**src/rtl/iir_channel_scheduler_if.sv**
```systemverilog
// Handshake bundle between the per-channel sample sources, the shared IIR
// scheduler and the downstream consumer of tagged results.
interface iir_channel_scheduler_if #(
  parameter int N   = 15,
  parameter int CH  = 4,
  parameter int CHW = 2
);
  logic [CH-1:0]   in_valid;
  logic [CH*N-1:0] in_data;
  logic [CH-1:0]   in_ready;
  logic [CH-1:0]   clr;
  logic            out_valid;
  logic [N-1:0]    out_data;
  logic [CHW-1:0]  out_ch;
  logic            out_ready;
  logic            busy;

  modport slave (
    input  in_valid, in_data, clr, out_ready,
    output in_ready, out_valid, out_data, out_ch, busy
  );

  modport master (
    output in_valid, in_data, clr, out_ready,
    input  in_ready, out_valid, out_data, out_ch, busy
  );
endinterface

```
**src/rtl/iir_channel_scheduler.sv**
```systemverilog
// Round-robin time-multiplexed first-order IIR (y = x + s/2 + s/4) over CH channels.
// Define IIR_SATURATE_EN to clamp the result instead of wrapping it.
module iir_channel_scheduler #(
  parameter int N   = 15,
  parameter int CH  = 4,
  parameter int CHW = 2
) (
  input  logic                    clk,
  input  logic                    reset,
  iir_channel_scheduler_if.slave  bus
);

  typedef enum logic [1:0] {IDLE = 2'd0, CALC = 2'd1, OUT = 2'd2} state_t;

  localparam logic signed [N+1:0] SAT_MAX = {3'b000, {(N-1){1'b1}}};
  localparam logic signed [N+1:0] SAT_MIN = {3'b111, {(N-1){1'b0}}};

  state_t                state_q, state_d;
  logic [CHW-1:0]        rr_ptr_q;
  logic signed [N-1:0]   x_q;
  logic [CHW-1:0]        ch_q;
  logic signed [N-1:0]   st_q [CH];
  logic                  out_valid_q;
  logic [N-1:0]          out_data_q;
  logic [CHW-1:0]        out_ch_q;

  logic [N-1:0]          in_slice [CH];
  logic                  grant_found;
  logic [CHW-1:0]        grant_idx;
  logic [CHW:0]          scan_idx;
  logic                  accept;
  logic signed [N-1:0]   s_cur;
  logic signed [N+1:0]   s_ext, x_ext, sum;
  logic signed [N-1:0]   y;

  for (genvar gi = 0; gi < CH; gi++) begin : g_slice
    assign in_slice[gi] = bus.in_data[gi*N +: N];
  end

  // Scan from the highest offset down so the closest requester to rr_ptr wins.
  always_comb begin
    grant_found = 1'b0;
    grant_idx   = '0;
    scan_idx    = '0;
    for (int k = CH - 1; k >= 0; k--) begin
      scan_idx = {1'b0, rr_ptr_q} + (CHW+1)'(k);
      if (scan_idx >= (CHW+1)'(CH)) scan_idx = scan_idx - (CHW+1)'(CH);
      if (bus.in_valid[scan_idx[CHW-1:0]]) begin
        grant_found = 1'b1;
        grant_idx   = scan_idx[CHW-1:0];
      end
    end
  end

  assign accept = (state_q == IDLE) && grant_found && !reset;

  always_comb begin
    bus.in_ready = '0;
    if (accept) bus.in_ready[grant_idx] = 1'b1;
  end

  assign s_cur = st_q[ch_q];
  assign s_ext = {{2{s_cur[N-1]}}, s_cur};
  assign x_ext = {{2{x_q[N-1]}}, x_q};
  assign sum   = x_ext + (s_ext >>> 1) + (s_ext >>> 2);

`ifdef IIR_SATURATE_EN
  always_comb begin
    if (sum > SAT_MAX)      y = SAT_MAX[N-1:0];
    else if (sum < SAT_MIN) y = SAT_MIN[N-1:0];
    else                    y = sum[N-1:0];
  end
`else
  assign y = sum[N-1:0];
`endif

  always_comb begin
    state_d = state_q;
    case (state_q)
      IDLE:    if (accept) state_d = CALC;
      CALC:    state_d = OUT;
      OUT:     if (bus.out_ready) state_d = IDLE;
      default: state_d = IDLE;
    endcase
  end

  always_ff @(posedge clk) begin
    if (reset) begin
      state_q     <= IDLE;
      rr_ptr_q    <= '0;
      x_q         <= '0;
      ch_q        <= '0;
      out_valid_q <= 1'b0;
      out_data_q  <= '0;
      out_ch_q    <= '0;
    end else begin
      state_q <= state_d;
      if (accept) begin
        x_q      <= in_slice[grant_idx];
        ch_q     <= grant_idx;
        rr_ptr_q <= (grant_idx == CHW'(CH - 1)) ? '0 : grant_idx + 1'b1;
      end
      if (state_q == CALC) begin
        out_valid_q <= 1'b1;
        out_data_q  <= y;
        out_ch_q    <= ch_q;
      end else if (state_q == OUT && bus.out_ready) begin
        out_valid_q <= 1'b0;
      end
    end
  end

  // A clear landing on the same edge as the CALC write-back takes priority.
  always_ff @(posedge clk) begin
    for (int i = 0; i < CH; i++) begin
      if (reset || bus.clr[i])                         st_q[i] <= '0;
      else if (state_q == CALC && ch_q == CHW'(i))     st_q[i] <= y;
    end
  end

  assign bus.out_valid = out_valid_q;
  assign bus.out_data  = out_data_q;
  assign bus.out_ch    = out_ch_q;
  assign bus.busy      = (state_q != IDLE);

endmodule
```
**src/flat_wrapper.sv**
```systemverilog
// flat-port wrapper written by rule: the top's interface ports become plain ports
module iir_channel_scheduler_flat 
#(
  parameter int N   = 15,
  parameter int CH  = 4,
  parameter int CHW = 2
)
  (clk, reset, bus_in_valid, bus_in_data, bus_clr, bus_out_ready, bus_in_ready, bus_out_valid, bus_out_data, bus_out_ch, bus_busy);
  iir_channel_scheduler_if #(.N(N), .CH(CH), .CHW(CHW)) bus_i ();
  input  logic clk;
  input  logic reset;
  input wire logic [$bits(bus_i.in_valid)-1:0] bus_in_valid;
  input wire logic [$bits(bus_i.in_data)-1:0] bus_in_data;
  input wire logic [$bits(bus_i.clr)-1:0] bus_clr;
  input wire logic [$bits(bus_i.out_ready)-1:0] bus_out_ready;
  output wire logic [$bits(bus_i.in_ready)-1:0] bus_in_ready;
  output wire logic [$bits(bus_i.out_valid)-1:0] bus_out_valid;
  output wire logic [$bits(bus_i.out_data)-1:0] bus_out_data;
  output wire logic [$bits(bus_i.out_ch)-1:0] bus_out_ch;
  output wire logic [$bits(bus_i.busy)-1:0] bus_busy;
  assign bus_i.in_valid = bus_in_valid;
  assign bus_i.in_data = bus_in_data;
  assign bus_i.clr = bus_clr;
  assign bus_i.out_ready = bus_out_ready;
  assign bus_in_ready = bus_i.in_ready;
  assign bus_out_valid = bus_i.out_valid;
  assign bus_out_data = bus_i.out_data;
  assign bus_out_ch = bus_i.out_ch;
  assign bus_busy = bus_i.busy;
  iir_channel_scheduler #(.N(N), .CH(CH), .CHW(CHW)) u_core (.clk(clk), .reset(reset), .bus(bus_i));
endmodule
```
**config.mk**
```make
export PLATFORM = asap7
export DESIGN_NAME = iir_channel_scheduler_flat
export DESIGN_NICKNAME = d
export VERILOG_FILES = /design/src/rtl/iir_channel_scheduler_if.sv /design/src/rtl/iir_channel_scheduler.sv /design/src/flat_wrapper.sv
export SDC_FILE = /design/constraint.sdc
export NUM_CORES = 1
export LEC_CHECK = 0
export BUFFER_PORTS_ARGS = -buffer_cell BUFx2_ASAP7_75t_R
export CORE_MARGIN = 2
export CORE_UTILIZATION = 45
export CORNER = BC
export CTS_BUF_LIST = BUFx4_ASAP7_75t_R BUFx8_ASAP7_75t_R BUFx16f_ASAP7_75t_R
export DETAILED_ROUTE_END_ITERATION = 10
export HOLD_SLACK_MARGIN = 5.0
export PLACE_DENSITY = 0.66
export SLEW_MARGIN = 20
export SYNTH_ARGS = -nofsm -noshare
export SYNTH_HDL_FRONTEND = slang
export SYNTH_SLANG_ARGS = --single-unit
```
**constraint.sdc**
```tcl
# times in ps, capacitances in fF
create_clock -name clk -period 1140 [get_ports clk]
set_input_delay 171 -clock clk [delete_from_list [all_inputs] [get_ports clk]]
set_output_delay 171 -clock clk [all_outputs]
set_load 1 [all_outputs]
```
==> key figures, run 1 <==
Synthesis
  • Register area share after synthesis: 31.7%
  • Post-Syn Area: 89.3 um2
  • Cell count after synthesis: around 700
  • Syn avg cell area: 0.128 um2
  • Library cells used by synthesis: 43
  • Synth warn: 1
  • Synthesized Nets: 782
  • Yosys reg bits: 97

Clock tree
  • Clk sink count: 97
  • Clock Path Buffers: 2
  • Clock-pin transition on the worst setup and hold timing paths: 23 ps
  • CTS hold repair buffers: 0
  • Num CTS Buffers: 9
  • Clock Latency Late Sink: 52 ps
  • CTS resizes: 0
  • Post-CTS setup buffer count: 0
  • CTS tree: built
  • Clock H-tree levels: 3
  • Clk root buf: BUFx4

Worst hold path
  • Hold endpoint: u_core.st_q[3][6]
  • Hold path depth: 1
  • HP Class: reg -> reg
  • Worst Hold Launch: u_core.st_q[3][6]

Drt
  • Via density: 7.62
  • Routed length on M4: 256 um
  • DRC violations left: 0
  • WL final: 2.02 mm
  • WL M3: ~900 um
  • DR iter-0 viols: about 120
  • WL M2: 863 um
  • Antenna Nets Post-Route: 0
  • Vias: 6662
  • Wirelength per Cell: 2.32 um
  • Drt first pass iters: 3

Pwr
  • PD cells: 3650 nW/um2
  • VDD IR-drop max: around 0.00084 V
  • Leakage: 62.4 nW

Worst setup path
  • Worst Path Max Fanout: 20
  • Critical R2R Capture: u_core.st_q[3][13]
  • Crit. End Element: output port
  • Worst EP required: 969 ps
  • R2R setup slack: 643 ps
  • CP Class: in -> out
  • Worst Reg2Reg Path Length in Cells: 10
  • Critical path arrival: 344 ps
  • CP Launch Type: primary input

Place
  • Port Buf Inserts: 93
  • Cell Area, Placed: 96.2 um2
  • GP Congestion: 0.592
  • Detail Placement HPWL: about 1.6 mm
  • Dpl cells: 857

Global route
  • GRT Total Usage: 7.37%
  • First-pass GRT wire length: 3.14 mm
  • Vias in the first global route: 6003
  • GRT overflow: 0
  • Largest net degree at the start of global routing: 57

STA
  • Period utilisation layout: 45.2%
  • Setup Skew: 4.65 ps
  • Final hold violations: 0
  • Least-Margin Pin Slew: about 140 ps
  • RSZ-0062 raised after global routing: no
  • Setup TNS: 0 ps
  • Fmax: 1.94 GHz
  • Final setup fails: 0
  • Max transition margin: 56.1%
  • Period minus WS final: 515 ps
  • Final slew viol count: 0

Floorplan
  • Die area: 327 um2
  • Die Span Y: 18.1 um
  • # IOs: 94
  • Initial Utilization: 46.4%
  • Cell row count: 51
  • Die Width: between 15 and 20 um
  • Core area: 193 um2

Layout
  • Layout Nets: 852
  • Layout cell share with drive strength beyond 1: 38.1%
  • ANT cells: 0
  • Non-Filler Instances: 874
  • Filler cells: 990
  • Post-Layout Inst Area: 98.7 um2
  • P&R area growth vs syn: 10.5%
  • FF/Latch Area: around 28 um2
  • Area of the multi-input gates: 53.9 um2

Run status
  • Status: finished clean

Flow run
  • Max-Cap Viols: 0
Yosys cell counts, drive strengths merged:
master / instances / area share, %
AND2: 67 / 6.6
OR4: 6 / 0.69
AOI22: 1 / 0.16
OA21: 13 / 1.5
FA: 14 / 3.2
INV: 94 / 4.6
AO222: 7 / 1.4
OR3: 26 / 2.6
AOI211: 8 / 1.6
NOR3: 1 / 0.18
BUF: 36 / 3.3
OAI22: 34 / 5.6
AO21: 54 / 5.4
AO211: 7 / 1.8
NAND3: 1 / 0.18
NOR2: 28 / 2.8
XOR2: 9 / 1.6
AOI21: 6 / 0.78
OA211: 24 / 3.1
AO32: 13 / 1.7
OAI21: 7 / 0.91
AOI221: 1 / 0.23
OA31: 4 / 0.98
AO22: 9 / 1.3
OR2: 13 / 1.3
AO221: 18 / 3.0
NAND2: 34 / 3.5
MAJ: 7 / 1.0
DFFHQN: 97 / 32
XNOR2: 16 / 2.9
AND3: 19 / 1.9
AND4: 23 / 2.7
power by group:
| part | total (mW) | internal [mW] | switching [mW] |
|---|---|---|---|
| clock network | 0.0829 | 0.0319 | 0.0510 |
| registers | 0.148 | 0.141 | 0.00631 |
| logic | 0.130 | 0.0561 | 0.0734 |
| total | 0.360 | 0.229 | 0.131 |
metal layers:
layer	up-vias	global-route usage (%)	share of wire [%]
M1	2564	-	-
M2	3664	17.7	43
M3	411	13.3	44
M4	23	3.71	13
M5	0	1.42	1.1
M6	0	0	0
M7	-	0	0
cells by family (layout without fill, tap and decap cells):
group / after synthesis / count (layout) / synth area share [%]
simple gates: 218 / 218 / 22.3
compound gates: 206 / 206 / 29.3
buf+inv: 130 / 205 / 7.95
flops: 97 / 97 / 31.7
xor+xnor: 25 / 25 / 4.51
fa+ha+maj: 21 / 21 / 4.23
worst max-delay path by stage:
stage / startpoint / to / slack [ps] / depth (start not counted)
5_1_grt: reset / bus_in_ready[2] / 622 / 5
2_1_floorplan: bus_in_valid[3] / bus_in_ready[0] / 686 / 6
3_5_place_dp: reset / bus_in_ready[3] / 632 / 5
4_1_cts: reset / bus_in_ready[2] / 631 / 5
6_report: reset / bus_in_ready[2] / 625 / 5
3_3_place_gp: reset / bus_in_ready[3] / 635 / 5
flip-flops by register name (all words and copies together), names as in the netlist, named ones only:
register              cells
u_core.bus.out_data      15
u_core.state_q            2
u_core.st_q              56
u_core.x_q               15
u_core.rr_ptr_q           2
u_core.bus.out_valid      1
u_core.bus.out_ch         2
u_core.ch_q               2
through the flow:
stage | power (mW) | utilization [%] | setup WS, ps | hold slack, ps
floorplan | 0.264 | - | 686 | 34.4
global placement | 0.280 | 49.9 | 635 | 35.2
detailed placement | 0.282 | 49.9 | 632 | 35.5
CTS | 0.361 | 51.2 | 631 | 36.4
global route | 0.371 | 51.3 | 622 | 37.7
finish | 0.360 | 51.3 | 625 | 36.5
area by class of cell:
type                            count  area share (%)
Multi-Input combinational cell    470            54.6
Sequential cell                    97            28.7
Timing Repair Buffer               95            7.16
Inverter                           94            4.18
Tap cell                          102            3.01
Clock buffer                       10            1.26
Clock inverter                      6            1.11
placed cells by master, fill, tap and decap left out, types with 15 or more instances in the layout:
cell type / instances
DFFHQNx1: 97
NAND2x1: 32
OR3x1: 25
AO21x1: 50
AND4x1: 17
BUFx2: 93
NOR2x1: 27
XNOR2x2: 15
AND3x1: 18
OAI22x1: 34
OA211x2: 24
AND2x2: 67
INVx1: 93
AO221x1: 17
worst max-delay path, stage by stage:
cell and delay [ps]:
BUFx2 34, INVx1 47, AND2x2 46, AND3x1 20, BUFx2 14
No activity file was read; power rests on OpenSTA's default activity.
==> run 2: changes to the inputs <==
Settings changed: ABC_AREA from default to 1, PLACE_DENSITY 0.66 to 0.69.
Clock period 1140 ps to 420 ps, I/O delays scaled along.
==> key figures, run 2 <==
Clock tree
  • Clock H-tree levels: 3 (unchanged)
  • Clk sink count: 97 (unchanged)
  • Clock Latency Late Sink: 52 ps (about the same)
  • Clock-pin transition on the worst setup and hold timing paths: 25 ps (was 23 ps)
  • Clk root buf: BUFx4 (unchanged)
  • CTS resizes: 0 (unchanged)
  • Num CTS Buffers: 9 (unchanged)
  • CTS tree: built (unchanged)
  • Clock Path Buffers: 2 (unchanged)

Place
  • Cell Area, Placed: 98.4 um2 (was 96.2 um2)
  • Dpl cells: 951 (was 857)
  • Detail Placement HPWL: 1.49 mm (was 1.61 mm)
  • Port Buf Inserts: 93 (unchanged)
  • GP Congestion: 0.580 (was 0.592)

Worst setup path
  • Worst setup path startpoint: u_core.rr_ptr_q[0] (was reset)
  • Worst EP required: 357 ps (was 969 ps)
  • Worst Path Max Fanout: 14 (was 20)
  • CP Class: reg -> out (was in -> out)
  • Critical path arrival: 331 ps (was 344 ps)
  • Crit. End Element: output port (unchanged)
  • CP Launch Type: register (was primary input)

Synthesis
  • Post-synthesis async set-or-reset flop share: 0% (unchanged)
  • Library cells used by synthesis: 29 (was 43)
  • Top-area cell type share of the netlist area: 31.6% (was 31.7%)
  • Cell count after synthesis: 770 (was 697)
  • Ys flop type: DFFHQNx1 (unchanged)
  • Top post-synthesis cells by area: DFFHQNx1 (32%), OAI21x1 (9.8%), NAND2x1 (8.8%), AO21x1 (8.1%), INVx1 (8.0%) (was DFFHQNx1 (32%), AND2x2 (6.6%), OAI22x1 (5.6%), AO21x1 (4.9%), INVx1 (4.6%))
  • Register area share after synthesis: 31.6% (was 31.7%)
  • Post-Syn Area: 89.6 um2 (was 89.3 um2)
  • Syn avg cell area: 0.116 um2 (was 0.128 um2)
  • Yosys top cell by area: DFFHQNx1 (unchanged)
  • Most common cell in the netlist: INVx1 (was DFFHQNx1)
  • Synthesized Nets: 855 (was 782)
  • Most frequent cells after synthesis: INVx1 (164), DFFHQNx1 (97), NAND2x1 (90), AO21x1 (83), OAI21x1 (75) (was DFFHQNx1 (97), INVx1 (93), AND2x2 (67), AO21x1 (50), OAI22x1 (34))
  • Yosys reg bits: 97 (unchanged)
  • Synth warn: 1 (unchanged)

Flow run
  • Max-Cap Viols: 0 (unchanged)

Layout
  • Register with the most flip-flops: u_core.st_q (unchanged)
  • P&R area growth vs syn: 12.3% (was 10.5%)
  • ANT cells: 0 (unchanged)
  • Post-Layout Inst Area: 101 um2 (was 98.7 um2)
  • Most common cell after layout, fill and taps aside: INVx1 (was DFFHQNx1)
  • Most frequent cells in the layout: INVx1 (164), DFFHQNx1 (97), BUFx2 (93) (was DFFHQNx1 (97), INVx1 (93), BUFx2 (93))
  • Layout Nets: 946 (was 852)
  • Filler cells: 1078 (was 990)
  • Non-Filler Instances: 968 (was 874)
  • Max FFs per register: 56 (unchanged)
  • Layout cell share with drive strength beyond 1: 25.2% (was 38.1%)

Drt
  • DRC violations left: 0 (unchanged)
  • Antenna Nets Post-Route: 0 (unchanged)
  • WL final: 1.88 mm (was 2.02 mm)
  • Vias: 6141 (was 6662)
  • Wirelength per Cell: 1.94 um (was 2.32 um)
  • Drt first pass iters: 4 (was 3)
  • Via density: 6.34 (was 7.62)
  • DR iter-0 viols: 131 (was 118)

STA
  • Period minus WS final: roughly 390 ps
  • Hold WS: 29.1 ps (was 36.5 ps)
  • Setup Skew: 4.41 ps (was 4.65 ps)
  • Max transition margin: 52.5% (was 56.1%)
  • Period utilisation layout: 93.7%
  • Final setup fails: 0 (unchanged)
  • Final slew viol count: 0 (unchanged)
  • Least-Margin Pin Slew: 152 ps (was 141 ps)
  • RSZ-0062 raised after global routing: no (unchanged)
  • Fmax: around 2.5 GHz
  • Setup TNS: 0 ps (unchanged)
  • Final hold violations: 0 (unchanged)

Worst hold path
  • Worst Hold Launch: bus_out_ready (was u_core.st_q[3][6])
  • HP Class: in -> reg (was reg -> reg)

Pwr
  • Total power: 2.07 mW (was 0.360 mW)
  • PD cells: 20600 nW/um2 (was 3650 nW/um2)
  • VDD IR-drop max: 0.00451 V (was 0.000840 V)
  • Leakage: 62.0 nW (was 62.4 nW)

Floorplan
  • # IOs: 94 (unchanged)
  • Core area: 193 um2 (about the same)
  • Die Span Y: 18.1 um (about the same)
  • Cell row count: 51 (unchanged)
  • Die area: 328 um2 (was 327 um2)
  • Die Width: 18.1 um (about the same)
  • Initial Utilization: 46.3% (was 46.4%)

Global route
  • Largest net degree at the start of global routing: 24 (was 57)
  • First-pass GRT wire length: 2.98 mm (was 3.14 mm)
  • Vias in the first global route: 5751 (was 6003)
  • GRT overflow: 0 (unchanged)
  • GRT Total Usage: 7.12% (was 7.37%)

Run status
  • Status: finished clean (unchanged)
-- run 2: cell types whose count changed in the layout (fill, tap and decap cells not counted), moves of 17 or more --
cell     delta
INVx1      +71
OAI21x1    +68
AND2x2     -59
NAND2x1    +58
OAI22x1    -34
AO21x1     +33
AOI21x1    +28
NOR2x1     +25
OR3x1      -25
AO22x1     +24
OA211x2    -18
AND4x1     -17
AO221x1    -17
-- run 2: cell families after synthesis --
kind of cell / after synthesis / share of synthesized area [%]
and+or+nand+nor: 177 / 18.3
buffers and inverters: 193 / 10.6
xor gates and xnor gates: 24 / 4.30
AOI/OAI and AO/OA: 261 / 31.5
adders and majority gates: 18 / 3.78
DFF: 97 / 31.6
-- run 2: worst paths after layout --
check | end | slack (ps) | cells after the start
worst max-delay path | bus_in_ready[0] | 26 | 9
worst min-delay path | u_core.bus.out_valid | 29 | 3
worst max register to register | u_core.st_q[3][13] | 27 | 14
worst min register to register | u_core.bus.out_data[0] | 37 | 1
-- run 2: final cells by class --
cell class	count	area (um2)	share of cell area, %
tap	102	2.97	2.96
timing repair buffer	106	7.98	7.93
clock inverter	6	0.889	0.884
clock buffer	10	1.24	1.23
inverter	167	7.44	7.39
sequential	97	28.3	28.1
multi-input combinational	480	51.8	51.5
-- run 2: repair_timing --
item                                    CTS  global route
hold buffers                              0             0
endpoints found under the setup margin    0             1
setup buffers                             0             1
-- run 2: per-layer routing --
layer	wire [um]	vias up	GRT usage, %
M3	841	302	13.3
M5	63	0	2.20
M7	0	-	0
M2	758	3189	15.6
M1	-	2595	-
M6	0	0	0
M4	217	55	3.82
-- run 2: power breakdown --
group          switching, mW  leakage, nW  internal [mW]
clock network          0.140         1.57         0.0866
registers             0.0371         15.9          0.452
logic                  0.819         44.5          0.536
-- run 2: stage by stage --
step | utilization, % | setup slack [ps]
6_report | 52.0 | 26.5
5_1_grt | 52.0 | 9.32
4_1_cts | 52.0 | 9.27
3_5_place_dp | 50.9 | 33.6
3_3_place_gp | 50.9 | 40.5
2_1_floorplan | - | 29.6
-- run 2: critical path, cell delays in order, from the launching register on --
cell      delay (ps)
DFFHQNx1          71
NAND2x1           37
AOI21x1           19
NOR2x1            15
INVx1              9
OAI21x1           16
NOR2x2            31
OAI21x1           48
INVx1             11
BUFx2             17
==> run 3: changes to the inputs <==
Settings changed: CORE_ASPECT_RATIO from default to 1.4.
==> key figures, run 3 (synthesis results as in run 2) <==
STA
  • Final hold violations: 0 (unchanged)
  • Final setup fails: 0 (unchanged)
  • Least-Margin Pin Slew: 149 ps (was 152 ps)
  • Period utilisation layout: 92.6% (was 93.7%)
  • Setup Skew: 3.84 ps (was 4.41 ps)
  • Final slew viol count: 0 (unchanged)
  • Hold WS: 30.8 ps (was 29.1 ps)
  • Period minus WS final: 389 ps (was 394 ps)
  • RSZ-0062 raised after global routing: no (unchanged)
  • Max transition margin: 53.3% (was 52.5%)
  • Fmax: 2.57 GHz (was 2.54 GHz)
  • Setup TNS: 0 ps (unchanged)

Worst setup path
  • Critical path arrival: 326 ps (was 331 ps)
  • CP max stage cell: DFFHQNx1 (unchanged)
  • Worst path cell trace: NAND2x1 > AOI21x1 > NOR2x1 > INVx1 > OAI21x1 > NOR2x2 > OAI21x1 > INVx1 > BUFx2 (unchanged)
  • Worst EP required: 357 ps (about the same)
  • Worst Path Max Fanout: 14 (unchanged)
  • CP Class: reg -> out (unchanged)
  • CP Launch Type: register (unchanged)
  • Bufs and invs on worst path: 3 (unchanged)
  • Crit. End Element: output port (unchanged)
  • Largest stage delay, worst path: 71 ps (about the same)
  • Critical path's top delay family: simple AND/OR/NAND/NOR gates (was compound AO/OA/AOI/OAI gates)

Layout
  • ANT cells: 0 (unchanged)
  • P&R area growth vs syn: 12.0% (was 12.3%)
  • Layout cell share with drive strength beyond 1: 24.9% (was 25.2%)
  • Most frequent cells in the layout: INVx1 (164), DFFHQNx1 (97), BUFx2 (93) (unchanged)
  • Most common cell after layout, fill and taps aside: INVx1 (unchanged)
  • Layout Nets: 944 (was 946)
  • Register with the most flip-flops: u_core.st_q (unchanged)
  • Post-Layout Inst Area: 100 um2 (was 101 um2)
  • Max FFs per register: 56 (unchanged)

Clock tree
  • CTS resizes: 0 (unchanged)
  • Clock-pin transition on the worst setup and hold timing paths: 22 ps (was 25 ps)
  • Clock Latency Late Sink: 51 ps (was 52 ps)
  • Clock Path Buffers: 2 (unchanged)
  • Clock H-tree levels: 3 (unchanged)
  • Clk sink count: 97 (unchanged)
  • Clk root buf: BUFx4 (unchanged)
  • Num CTS Buffers: 9 (unchanged)
  • CTS hold repair buffers: 0 (unchanged)
  • CTS tree: built (unchanged)
  • Post-CTS setup buffer count: 0 (unchanged)

Floorplan
  • Initial Utilization: 46.0% (was 46.3%)
  • Die Span Y: 20.7 um (was 18.1 um)
  • Die area: 330 um2 (was 328 um2)
  • Die Width: 15.9 um (was 18.1 um)
  • # IOs: 94 (unchanged)
  • Core area: 195 um2 (was 193 um2)
  • Cell row count: 61 (was 51)

Global route
  • GRT overflow: 0 (unchanged)
  • First-pass GRT wire length: 3.00 mm (was 2.98 mm)
  • GRT Total Usage: 7.19% (was 7.12%)
  • Largest net degree at the start of global routing: 35 (was 24)
  • Vias in the first global route: 5989 (was 5751)

Flow run
  • Max-Cap Viols: 0 (unchanged)

Pwr
  • Total power: 2.04 mW (was 2.07 mW)
  • PD cells: 20300 nW/um2 (was 20600 nW/um2)
  • VDD IR-drop max: 0.00482 V (was 0.00451 V)
  • Leakage: 61.3 nW (was 62.0 nW)

Drt
  • Wirelength per Cell: 1.94 um (about the same)
  • DR iter-0 viols: 93 (was 131)
  • WL final: 1.91 mm (was 1.88 mm)
  • Antenna Nets Post-Route: 0 (unchanged)
  • Via density: 6.30 (was 6.34)
  • Drt first pass iters: 4 (unchanged)
  • DRC violations left: 0 (unchanged)
  • Vias: 6207 (was 6141)

Run status
  • Status: finished clean (unchanged)

Worst hold path
  • HP Class: in -> reg (unchanged)

Place
  • Port Buf Inserts: 93 (unchanged)
  • GP Congestion: 0.572 (was 0.580)
  • Cell Area, Placed: 98.9 um2 (was 98.4 um2)
  • Detail Placement HPWL: 1.54 mm (was 1.49 mm)
-- run 3: cell types whose count changed in the layout (fill, tap and decap cells not counted) --
cell	previous run	this run
BUFx8	0	1
BUFx16f	1	0
INVx5	4	2
INVx8	1	0
CKINVDCx6p67	1	0
BUFx3	12	10
INVx2	1	3
INVx3	1	2
-- run 3: final cells by class --
type,instances,area (um2)
inverters,167,7.44
well taps,122,3.56
clock buffers,10,1.09
clock inverters,5,0.379
fillers,1104,94.4
repair buffers,104,7.80
multi-input cells,480,51.8
flip-flops and latches,97,28.3
-- run 3: where the power goes --
group          internal [mW]  leakage [nW]  switching [mW]
registers              0.452          15.9          0.0368
clock network         0.0685          1.10           0.121
logic                  0.530          44.3           0.829
total                   1.05          61.3           0.987
-- run 3: stage by stage --
stage	std cells	worst slack (ps)	util, %
6_report	985	31.1	51.5
4_1_cts	985	27.2	51.5
3_3_place_gp	970	39.5	50.8
2_1_floorplan	770	29.6	-
3_5_place_dp	970	34.7	50.8
5_1_grt	985	14.5	51.5
-- run 3: worst min-delay path, cell delays in order --
cell,delay [ps]
BUFx2,11
AO21x1,14
AOI21x1,6
-- run 3: layer usage --
| layer | part of all wire, % | up-vias | routed length (um) | track usage, % |
|---|---|---|---|---|
| M6 | 0.052 | 2 | 1 | 0 |
| M3 | 53 | 275 | 1020 | 16.1 |
| M7 | 0.21 | - | 4 | 0.204 |
| M2 | 35 | 3286 | 666 | 13.5 |
| M1 | - | 2590 | - | - |
| M4 | 9.4 | 52 | 179 | 3.18 |
| M5 | 2.1 | 2 | 40 | 1.67 |
-- run 3: final timing paths --
check                               from                     end  slack, ps  cells past startpoint
hold / removal             bus_out_ready    u_core.bus.out_valid         31                      3
setup reg to reg                register      u_core.st_q[0][13]         31                     14
hold reg to reg   u_core.bus.out_data[0]  u_core.bus.out_data[0]         38                      1
setup / recovery      u_core.rr_ptr_q[0]         bus_in_ready[0]         31                      9
